[src/rtl/xor_checksum_unit.sv]
// Folds a stream of len WIDTH-bit words into a running XOR checksum and reports
// it (generate mode) or compares it against a latched reference (check mode).
module xor_checksum_unit #(
    parameter int WIDTH   = 8,
    parameter int MAX_LEN = 16,
    localparam int LW     = $clog2(MAX_LEN + 1)
) (
    input  logic             clk,
    input  logic             rst_n,
    input  logic             start,
    input  logic             mode,
    input  logic [LW-1:0]    len,
    input  logic [WIDTH-1:0] expected,
    input  logic             in_valid,
    input  logic [WIDTH-1:0] in_data,
    output logic             in_ready,
    output logic             out_valid,
    input  logic             out_ready,
    output logic [WIDTH-1:0] checksum,
    output logic             parity,
    output logic             match,
    output logic             busy
);

    // Handshake: a word moves on an edge where in_valid && in_ready; the result
    // moves on an edge where out_valid && out_ready. Neither valid waits on ready.

    typedef enum logic [1:0] {
        IDLE  = 2'd0,
        ACCUM = 2'd1,
        DONE  = 2'd2
    } state_t;

    localparam logic [LW-1:0] MAX_LEN_LW = LW'(MAX_LEN);
    localparam logic [LW-1:0] ONE_LW     = LW'(1);

    state_t            state_q, state_d;
    logic [WIDTH-1:0]  acc_q, acc_d;
    logic [LW-1:0]     remaining_q, remaining_d;
    logic              mode_q, mode_d;
    logic [WIDTH-1:0]  expected_q, expected_d;
    logic [LW-1:0]     len_clamped;

    assign len_clamped = (len > MAX_LEN_LW) ? MAX_LEN_LW : len;

    always_ff @(posedge clk or negedge rst_n) begin
        if (!rst_n) begin
            state_q     <= IDLE;
            acc_q       <= '0;
            remaining_q <= '0;
            mode_q      <= 1'b0;
            expected_q  <= '0;
        end else begin
            state_q     <= state_d;
            acc_q       <= acc_d;
            remaining_q <= remaining_d;
            mode_q      <= mode_d;
            expected_q  <= expected_d;
        end
    end

    always_comb begin
        state_d     = state_q;
        acc_d       = acc_q;
        remaining_d = remaining_q;
        mode_d      = mode_q;
        expected_d  = expected_q;
        unique case (state_q)
            IDLE: begin
                if (start) begin
                    mode_d      = mode;
                    expected_d  = expected;
                    remaining_d = len_clamped;
                    acc_d       = '0;
                    state_d     = (len_clamped != '0) ? ACCUM : DONE;
                end
            end
            ACCUM: begin
                if (in_valid) begin
                    acc_d       = acc_q ^ in_data;
                    // remaining is always >= 1 here, so this never wraps.
                    remaining_d = remaining_q - ONE_LW;
                    if (remaining_q == ONE_LW) begin
                        state_d = DONE;
                    end
                end
            end
            DONE: begin
                if (out_ready) begin
                    state_d = IDLE;
                end
            end
            default: state_d = IDLE;
        endcase
    end

    always_comb begin
        in_ready  = (state_q == ACCUM);
        out_valid = (state_q == DONE);
        busy      = (state_q != IDLE);
        // acc keeps the last result after handoff, so gate it off in IDLE.
        checksum  = (state_q == IDLE) ? '0 : acc_q;
        parity    = ^checksum;
        match     = (state_q == DONE) && mode_q && (acc_q == expected_q);
    end

endmodule

[config.mk]
export PLATFORM = ihp-sg13g2
export DESIGN_NAME = xor_checksum_unit
export DESIGN_NICKNAME = d
export VERILOG_FILES = /design/src/rtl/xor_checksum_unit.sv
export SDC_FILE = /design/constraint.sdc
export NUM_CORES = 1
export LEC_CHECK = 0
export BUFFER_PORTS_ARGS = -buffer_cell sg13g2_buf_4
export CAP_MARGIN = 40
export CORE_UTILIZATION = 35
export DETAILED_ROUTE_END_ITERATION = 8
export HOLD_SLACK_MARGIN = 0.12
export PLACE_DENSITY = 0.61
export SLEW_MARGIN = 20
export SYNTH_ARGS = -nofsm -noshare
export SYNTH_HDL_FRONTEND = slang
export SYNTH_SLANG_ARGS = --single-unit
[constraint.sdc]
create_clock -name clk -period 0.9 [get_ports clk]
set_input_delay 0.18 -clock clk [delete_from_list [all_inputs] [get_ports clk]]
set_output_delay 0.18 -clock clk [all_outputs]
set_load 0.01 [all_outputs]
==> After elaboration in Yosys (flattened, before gate mapping) <==
Cells that the tools add are included.
{ "totals": {"reg_bits": 24, "latchBits": 0, "ramBits": 0, "mem_bits_ro": 0, "input_bits": 27, "output_inout_bits": 13, "elab_cells": 40, "memories": 0} }
{ "op_classes": {"addsub": 1, "n_mul": 0, "div": 0, "magnitude_cmp": 1, "n_eq_ne": 8, "shifts": 0, "n_mux": 14, "bitwise": 1, "n_reduce_logical": 10} }
{ "ops": {"columns": ["operator", "n"], "rows": [
  ["$mux W8", 3],
  ["$pmux W8 S2", 1],
  ["$mux W5", 3],
  ["$mux W2", 5],
  ["$pmux W5 S2", 1],
  ["$eq A8 B8 Y1", 1],
  ["$reduce_xor A8 Y1", 1],
  ["$xor A8 B8 Y8", 1],
  ["$pmux W2 S3", 1],
  ["$eq A5 B1 Y1 const B", 1],
  ["$gt A5 B5 Y1 const B", 1],
  ["$reduce_bool A5 Y1", 1],
  ["$sub A5 B1 Y5 const B", 1],
  ["$ne A2 B1 Y1 const B", 2],
  ["$ne A2 B2 Y1 const B", 2],
  ["$reduce_and A4 Y1", 1],
  ["$reduce_bool A2 Y1", 2],
  ["$reduce_and A3 Y1", 1],
  ["$eq A2 B1 Y1 const B", 1],
  ["$eq A2 B2 Y1 const B", 1],
  ["$logic_and A1 B1 Y1", 2],
  ["$logic_not A2 Y1", 1],
  ["$reduce_and A2 Y1", 1]
]} }

==> Longest topological paths before layout <==
Gate-level depths: netlist of run 1.
{ "depth": {"ltp_word": 6, "ltp_mapped": 6, "depth_no_buf": 4} }

==> Worst setup path after synthesis of run 1 <==
Ideal clock, no wire load.
{ "synth_timing": {"path_kind": "reg2out", "start": "register acc_q[7]", "end": "output port match", "t_arrival_ps": 726, "required_ps": 720, "setup_slack_ps": -6, "path_stages_with_launch": 5, "path_buffers": 0, "cell_sequence": "dfrbpq_1 xnor2_1 nand4_1 nor4_1 and4_1"} }
{ "synth_via": {"elab_chain_cells": 2} }
{ "synth_rtl": {"columns": ["element", "line_no", "text"], "rows": [
  ["start: declaration", "38", "logic [WIDTH-1:0] acc_q, acc_d;"],
  ["start signal: assignment", "49", "acc_q <= '0;"],
  ["start signal: assignment", "55", "acc_q <= acc_d;"],
  ["$eq A8 B8 Y1", "104", "match = (state_q == DONE) && mode_q && (acc_q == expected_q);"],
  ["$logic_and A1 B1 Y1", "104", null],
  ["end: declaration", "21", "output logic match,"]
]} }
No other way between the ends.

==> Worst setup path after layout of run 1 <==
{ "layout_timing": {"start": "register expected_q[7]", "end": "output port match"} }
{ "layout_via": {"elab_chain_cells": 2} }
{ "layout_rtl": {"columns": ["element", "line_no", "text"], "rows": [
  ["start: declaration", "41", "logic [WIDTH-1:0] expected_q, expected_d;"],
  ["start signal: assignment", "58", "expected_q <= expected_d;"],
  ["$eq A8 B8 Y1", "104", null],
  ["$logic_and A1 B1 Y1", "104", null]
]} }
No other way between the ends.

==> results of run 1 <==
## worst register-to-register path: stages, from the launching register on
cell and delay, ns:
dfrbpq_2 0.21, buf_2 0.08, mux2_2 0.24, buf_1 0.10, nand4_1 0.04, o21ai_1 0.05, a221oi_1 0.15
## per-stage QoR
step	hold WS, ns	instance area [sq um]	std cells
global placement	0.302	3310	212
CTS	0.171	3650	225
finish	0.177	3760	226
detailed placement	0.312	3310	212
global route	0.164	3760	226
floorplan	0.277	2500	141
## where the power goes
part	internal (W)	total (W)	switching, W
registers	0.00217	0.00244	0.000269
logic	0.00185	0.00298	0.00113
clock network	0.000205	0.000427	0.000222
## cells in the final DEF (no fill, tap or decap), types with 2 or more instances in the layout
master / instances
a21oi_1: 3
a21oi_2: 2
a221oi_1: 3
buf_1: 23
buf_2: 11
buf_4: 38
buf_8: 18
dfrbpq_1: 18
dfrbpq_2: 6
inv_1: 4
mux2_1: 10
nand2_1: 3
nand3_1: 8
nand4_1: 6
nor2_1: 14
nor2_2: 2
nor2b_1: 2
nor2b_2: 8
nor3_1: 3
nor4_1: 2
o21ai_1: 8
xnor2_1: 10
xor2_1: 13
## layer usage
metal | global-route usage (%) | wire [um]
Metal2 | 14.8 | 3130
Metal5 | 0 | 0
Metal4 | 0 | 107
Metal3 | 8.28 | 2330
## layout make-up
type,count,area (sq um)
Fill cell,355,2910
Inverter,6,39.9
Clock buffer,5,72.6
Multi-Input combinational cell,105,1250
Timing Repair Buffer,86,1220
Sequential cell,24,1190
## kinds of logic after synthesis
logic type / after synthesis / synth area share, %
simple gates: 54 / 19.0
mux: 11 / 8.06
flops: 24 / 47.0
compound gates: 17 / 6.89
buf+inv: 12 / 5.66
xor+xnor: 23 / 13.4
## how the worst min path moves through the flow
stage	to	slack, ns	cells past startpoint
floorplan	acc_q[0]	0.28	0
global placement	remaining_q[4]	0.30	2
detailed placement	mode_q	0.31	1
CTS	remaining_q[3]	0.17	3
global route	mode_q	0.16	2
finish	mode_q	0.18	2
## sequential cells by signal, summed over array words and instances, names as in the netlist
register / cells
remaining_q: 5
acc_q: 8
state_q: 2
mode_q: 1
expected_q: 8
## timing repair
item | CTS | global route
setup endpoints to repair | 22 | 35
cloned | 0 | 0
resized for setup | 36 | 20
setup buffers | 8 | 4
pin swaps | 20 | 10
hold endpoints to repair | 0 | 0
## cell usage after synthesis
library cell / n
mux2_1: 10
buf_1: 2
nor3_1: 3
and4_1: 1
a22oi_1: 1
inv_2: 1
xnor2_1: 10
dfrbpq_1: 24
a21oi_1: 5
a221oi_1: 3
or2_1: 1
nand2_1: 4
xor2_1: 13
buf_4: 1
nor2b_1: 10
nand4_1: 6
nor2_1: 16
buf_16: 1
buf_2: 1
buf_8: 1
nand3_1: 8
o21ai_1: 8
and2_1: 2
nor4_1: 3
mux2_2: 1
inv_1: 5
==> impl_metrics.yaml, run 1 <==
clock_tree:
  cts.htree.levels: 2
  insertion_delay_ns: 0.19
  clockRootBuffer: "buf_4"
  clock_path_buffers: 2
  clkSinkCount: 24
  hold_buffers: 0
  cts_tree: "built"
  clk_pin_slew_worst_paths_ns: 0.04
  numCtsBuffers: 5
critical_path:
  crit_path_start: "expected_q[7]"
  crit_slowest_cell: "dfrbpq_1"
  cp_top_family: "simple AND/OR/NAND/NOR gates"
  crit_end: "match"
  crit_path_end_kind: "output pin"
  slowest_delay_ns: 0.20
  worstReg2RegEnd: "remaining_q[2]"
  required_ns: 0.72
  path_class: "reg -> out"
  crit_buf_inv: 1
  cp-start-kind: "flop"
  crit_chain: "xnor2_1, nand4_1, nor4_2, and4_1, buf_4"
  ff2ff_setup_slack_ns: -0.12
  rr_worst_depth: 6
  cp.depth: 5
  reg2reg_from: "state_q[0]"
  cp.arrival_ns: 1.06
  worst-path-max-fanout: 2
timing:
  slew_viol_final: 0
  max_freq_ghz: 0.806
  fin_skew_ns: 0.00288
  max_slew_margin_pct: 90.2
  final-hold-violation-count: 0
  finalSetupViolCount: 25
  worst_pin_slew_ns: 0.246
  layout_setup_ws_ns: -0.341
  drv_fanout: 0
  post-route-period-util_pct: 138
  tns_ns: -2.01
  period_needed_ns: 1.24
  rsz0062_at_grt: "yes"
global_routing:
  grt_pass1_vias: 1345
  grt_usage_pct: 5.57
  grt_max_degree: 9
  grt_pass1_wl_um: 8780
  grt_overflow: 0
  grt_antenna_before_repair: 0
synth:
  synth_top_cell_area_share_pct: 47.0
  synth_top_cell_by_area: "dfrbpq_1"
  ys_warn_count: 1
  synth_area_sq_mm: 0.00250
  syn_nets: 168
  synthCells: 141
  synth_cell_types: 26
  synth.area.top_cells: "dfrbpq_1, xor2_1, mux2_1"
  ys_ff_latch: 24
  syn_area_per_cell_sq_um: 17.7
  yosysSeqAreaShare_pct: 47.0
routing:
  vias: 1246
  drt-wirelength-per-cell_um: 24.6
  drtIter0Drc: 52
  routed_via_density: 5.51
  first_pass_iters: 4
  drc_errors: 0
  routed_wirelength_um: 5560
  antenna_left: 0
floorplan:
  die_h_um: 120
  core_area_sq_mm: 0.00667
  rows: 21
  io_pins: 40
  dieWidth_um: 120
  die-area_sq_mm: 0.0143
  nWellTaps: 0
  start_util_pct: 37.5
finish:
  fin_util_pct: 56.4
  final_nets: 255
  final_layout_size_suffix_gt1_share_pct: 40.7
  areaGrowthSynthToFinish_pct: 50.4
  n_antenna_cell: 0
placement:
  dp_hpwl_um: 4370
  place.gp.congestion: 0.497
  io_buffers: 39
  place_ws_ns: -0.140
pwr:
  powerDensity_mw_per_mm2: 1550
  irDropWorstVdd_mv: 7.81
  total_power_w: 0.00584
  p_leak_nw: 218
run_status:
  violations: "setup timing"
  status: "complete, but fails checks"
hold_path:
  hold_path_class: "in -> reg"
  hp-start: "mode"
flow_run:
  drv_cap: 0
(Power assumes the default switching activity.)
==> run 2: changes to the inputs <==
--- a/config.mk
+++ b/config.mk
@@ -11,6 +11,7 @@
 export DETAILED_ROUTE_END_ITERATION = 8
 export HOLD_SLACK_MARGIN = 0.12
 export PLACE_DENSITY = 0.61
+export SKIP_CTS_REPAIR_TIMING = 1
 export SLEW_MARGIN = 20
 export SYNTH_ARGS = -nofsm -noshare
 export SYNTH_HDL_FRONTEND = slang
==> impl_metrics.yaml, run 2 (synthesized netlist as in run 1, its figures left out) <==
finish:
  final_layout_size_suffix_gt1_share_pct: 35.8
  multi_input_area_sq_mm: 0.00123
  ff_latch_area_sq_mm: 0.00119
  final_nets: 258
  layout_common_cells: "buf_4, buf_1, dfrbpq_1"
  final_cells: 229
  layout.cells.most_common: "buf_4"
  areaGrowthSynthToFinish_pct: 46.5
  top_regs: "acc_q (8), expected_q (8), remaining_q (5)"
  num-fill-cells: 375
  n_antenna_cell: 0
timing:
  max_slew_margin_pct: 90.4
  tns_ns: -1.95
  period_needed_ns: 1.22
  drv_fanout: 0
  finalSetupViolCount: 24
  slew_viol_final: 0
  fin_skew_ns: 0.00148
  max_freq_ghz: 0.821
  worst_pin_slew_ns: 0.241
  rsz0062_at_grt: "yes"
  post-route-period-util_pct: 135
  layout_setup_ws_ns: -0.318
  whs_ns: 0.179
  final-hold-violation-count: 0
clock_tree:
  cts.htree.levels: 2
  clk_pin_slew_worst_paths_ns: 0.04
  numCtsBuffers: 5
  clockRootBuffer: "buf_4"
  cts_tree: "built"
  clock_path_buffers: 2
  insertion_delay_ns: 0.19
  clkSinkCount: 24
routing:
  wl_metal2_um: 3060
  drtIter0Drc: 81
  drc_errors: 0
  wl_metal3_um: 2290
  drt-wirelength-per-cell_um: 23.6
  first_pass_iters: 4
  routed-wl-metal4_um: 69
  antenna_left: 0
  routed_via_density: 5.44
  vias: 1246
  routed_wirelength_um: 5410
pwr:
  powerDensity_mw_per_mm2: 1540
  internal-power_w: 0.00406
  p_sw_w: 0.00156
  power_frac_seq_pct: 43.2
  irDropWorstVdd_mv: 8.27
  clockPowerShare_pct: 7.5
  p_leak_nw: 217
  swShare_pct: 27.8
  combPwrFrac_pct: 49.2
global_routing:
  grt_max_degree: 9
  grt_pass1_wl_um: 8370
  grt_pass1_vias: 1314
  grt_overflow: 0
  grt_usage_pct: 5.31
  grt_antenna_before_repair: 0
critical_path:
  ff2ff_setup_slack_ns: -0.11
  rr_worst_depth: 6
  path_class: "reg -> out"
  reg2reg_from: "state_q[0]"
  worst-path-max-fanout: 2
  worstReg2RegEnd: "remaining_q[4]"
  crit_path_end_kind: "output pin"
  cp-start-kind: "flop"
  cp.arrival_ns: 1.04
  required_ns: 0.72
floorplan:
  nWellTaps: 0
  die-area_sq_mm: 0.0143
  rows: 21
  die_h_um: 120
  core_area_sq_mm: 0.00667
  dieWidth_um: 120
  io_pins: 40
  start_util_pct: 37.5
placement:
  dp_hpwl_um: 4370
  place_ws_ns: -0.140
  io_buffers: 39
  place.gp.congestion: 0.497
  placedCellCount: 212
hold_path:
  hp-start: "mode"
  hold_path_class: "in -> reg"
  hold_path_end: "mode_q"
  holdPathStages: 2
flow_run:
  drv_cap: 0
run_status:
  status: "complete, but fails checks"
  violations: "setup timing"
## run 2: power groups by stage
stage	combinational, W	clock (W)	sequential (W)
after floorplan	0.00136	0	0.00241
after global placement	0.00229	0	0.00239
after detailed placement	0.00233	0	0.00242
after CTS	0.00235	0.000439	0.00240
after global routing	0.00300	0.000483	0.00248
final	0.00277	0.000422	0.00243
## run 2: metrics by stage
stage          utilization, %  instance area (sq um)  power [W]
2_1_floorplan               -                   2500    0.00377
3_5_place_dp             49.7                   3310    0.00475
5_1_grt                  54.9                   3660    0.00596
3_3_place_gp             49.7                   3310    0.00468
4_1_cts                  50.8                   3390    0.00519
6_report                 54.9                   3660    0.00563
## run 2: how the worst max path moves through the flow
| stage | startpoint | to | slack [ns] | depth (start not counted) |
|---|---|---|---|---|
| global placement | acc_q[6] | match | -0.12 | 5 |
| finish | acc_q[7] | match | -0.32 | 5 |
| global route | acc_q[7] | match | -0.38 | 5 |
| floorplan | state_q[0] | acc_q[0] | 0.005 | 6 |
| detailed placement | acc_q[7] | parity | -0.14 | 6 |
| CTS | acc_q[7] | parity | -0.37 | 6 |
## run 2: area by class of cell
type,count,share of cell area (%)
inverter,6,0.941
multi-input combinational,105,33.6
sequential,24,32.4
timing repair buffer,89,31.1
clock buffer,5,1.98
## run 2: worst max-delay path: stages (launching register included)
cell and delay [ns]:
dfrbpq_2 0.20, xnor2_1 0.09, nand4_1 0.15, nor4_2 0.14, and4_1 0.17, buf_4 0.09
## run 2: per-layer routing
metal   global-route usage (%)  part of all wire [%]  up-vias
Metal1                       -                     -      684
Metal2                    13.8                    56      544
Metal3                    8.10                    42       18
Metal4                       0                   1.3        0
Metal5                       0                     0        -
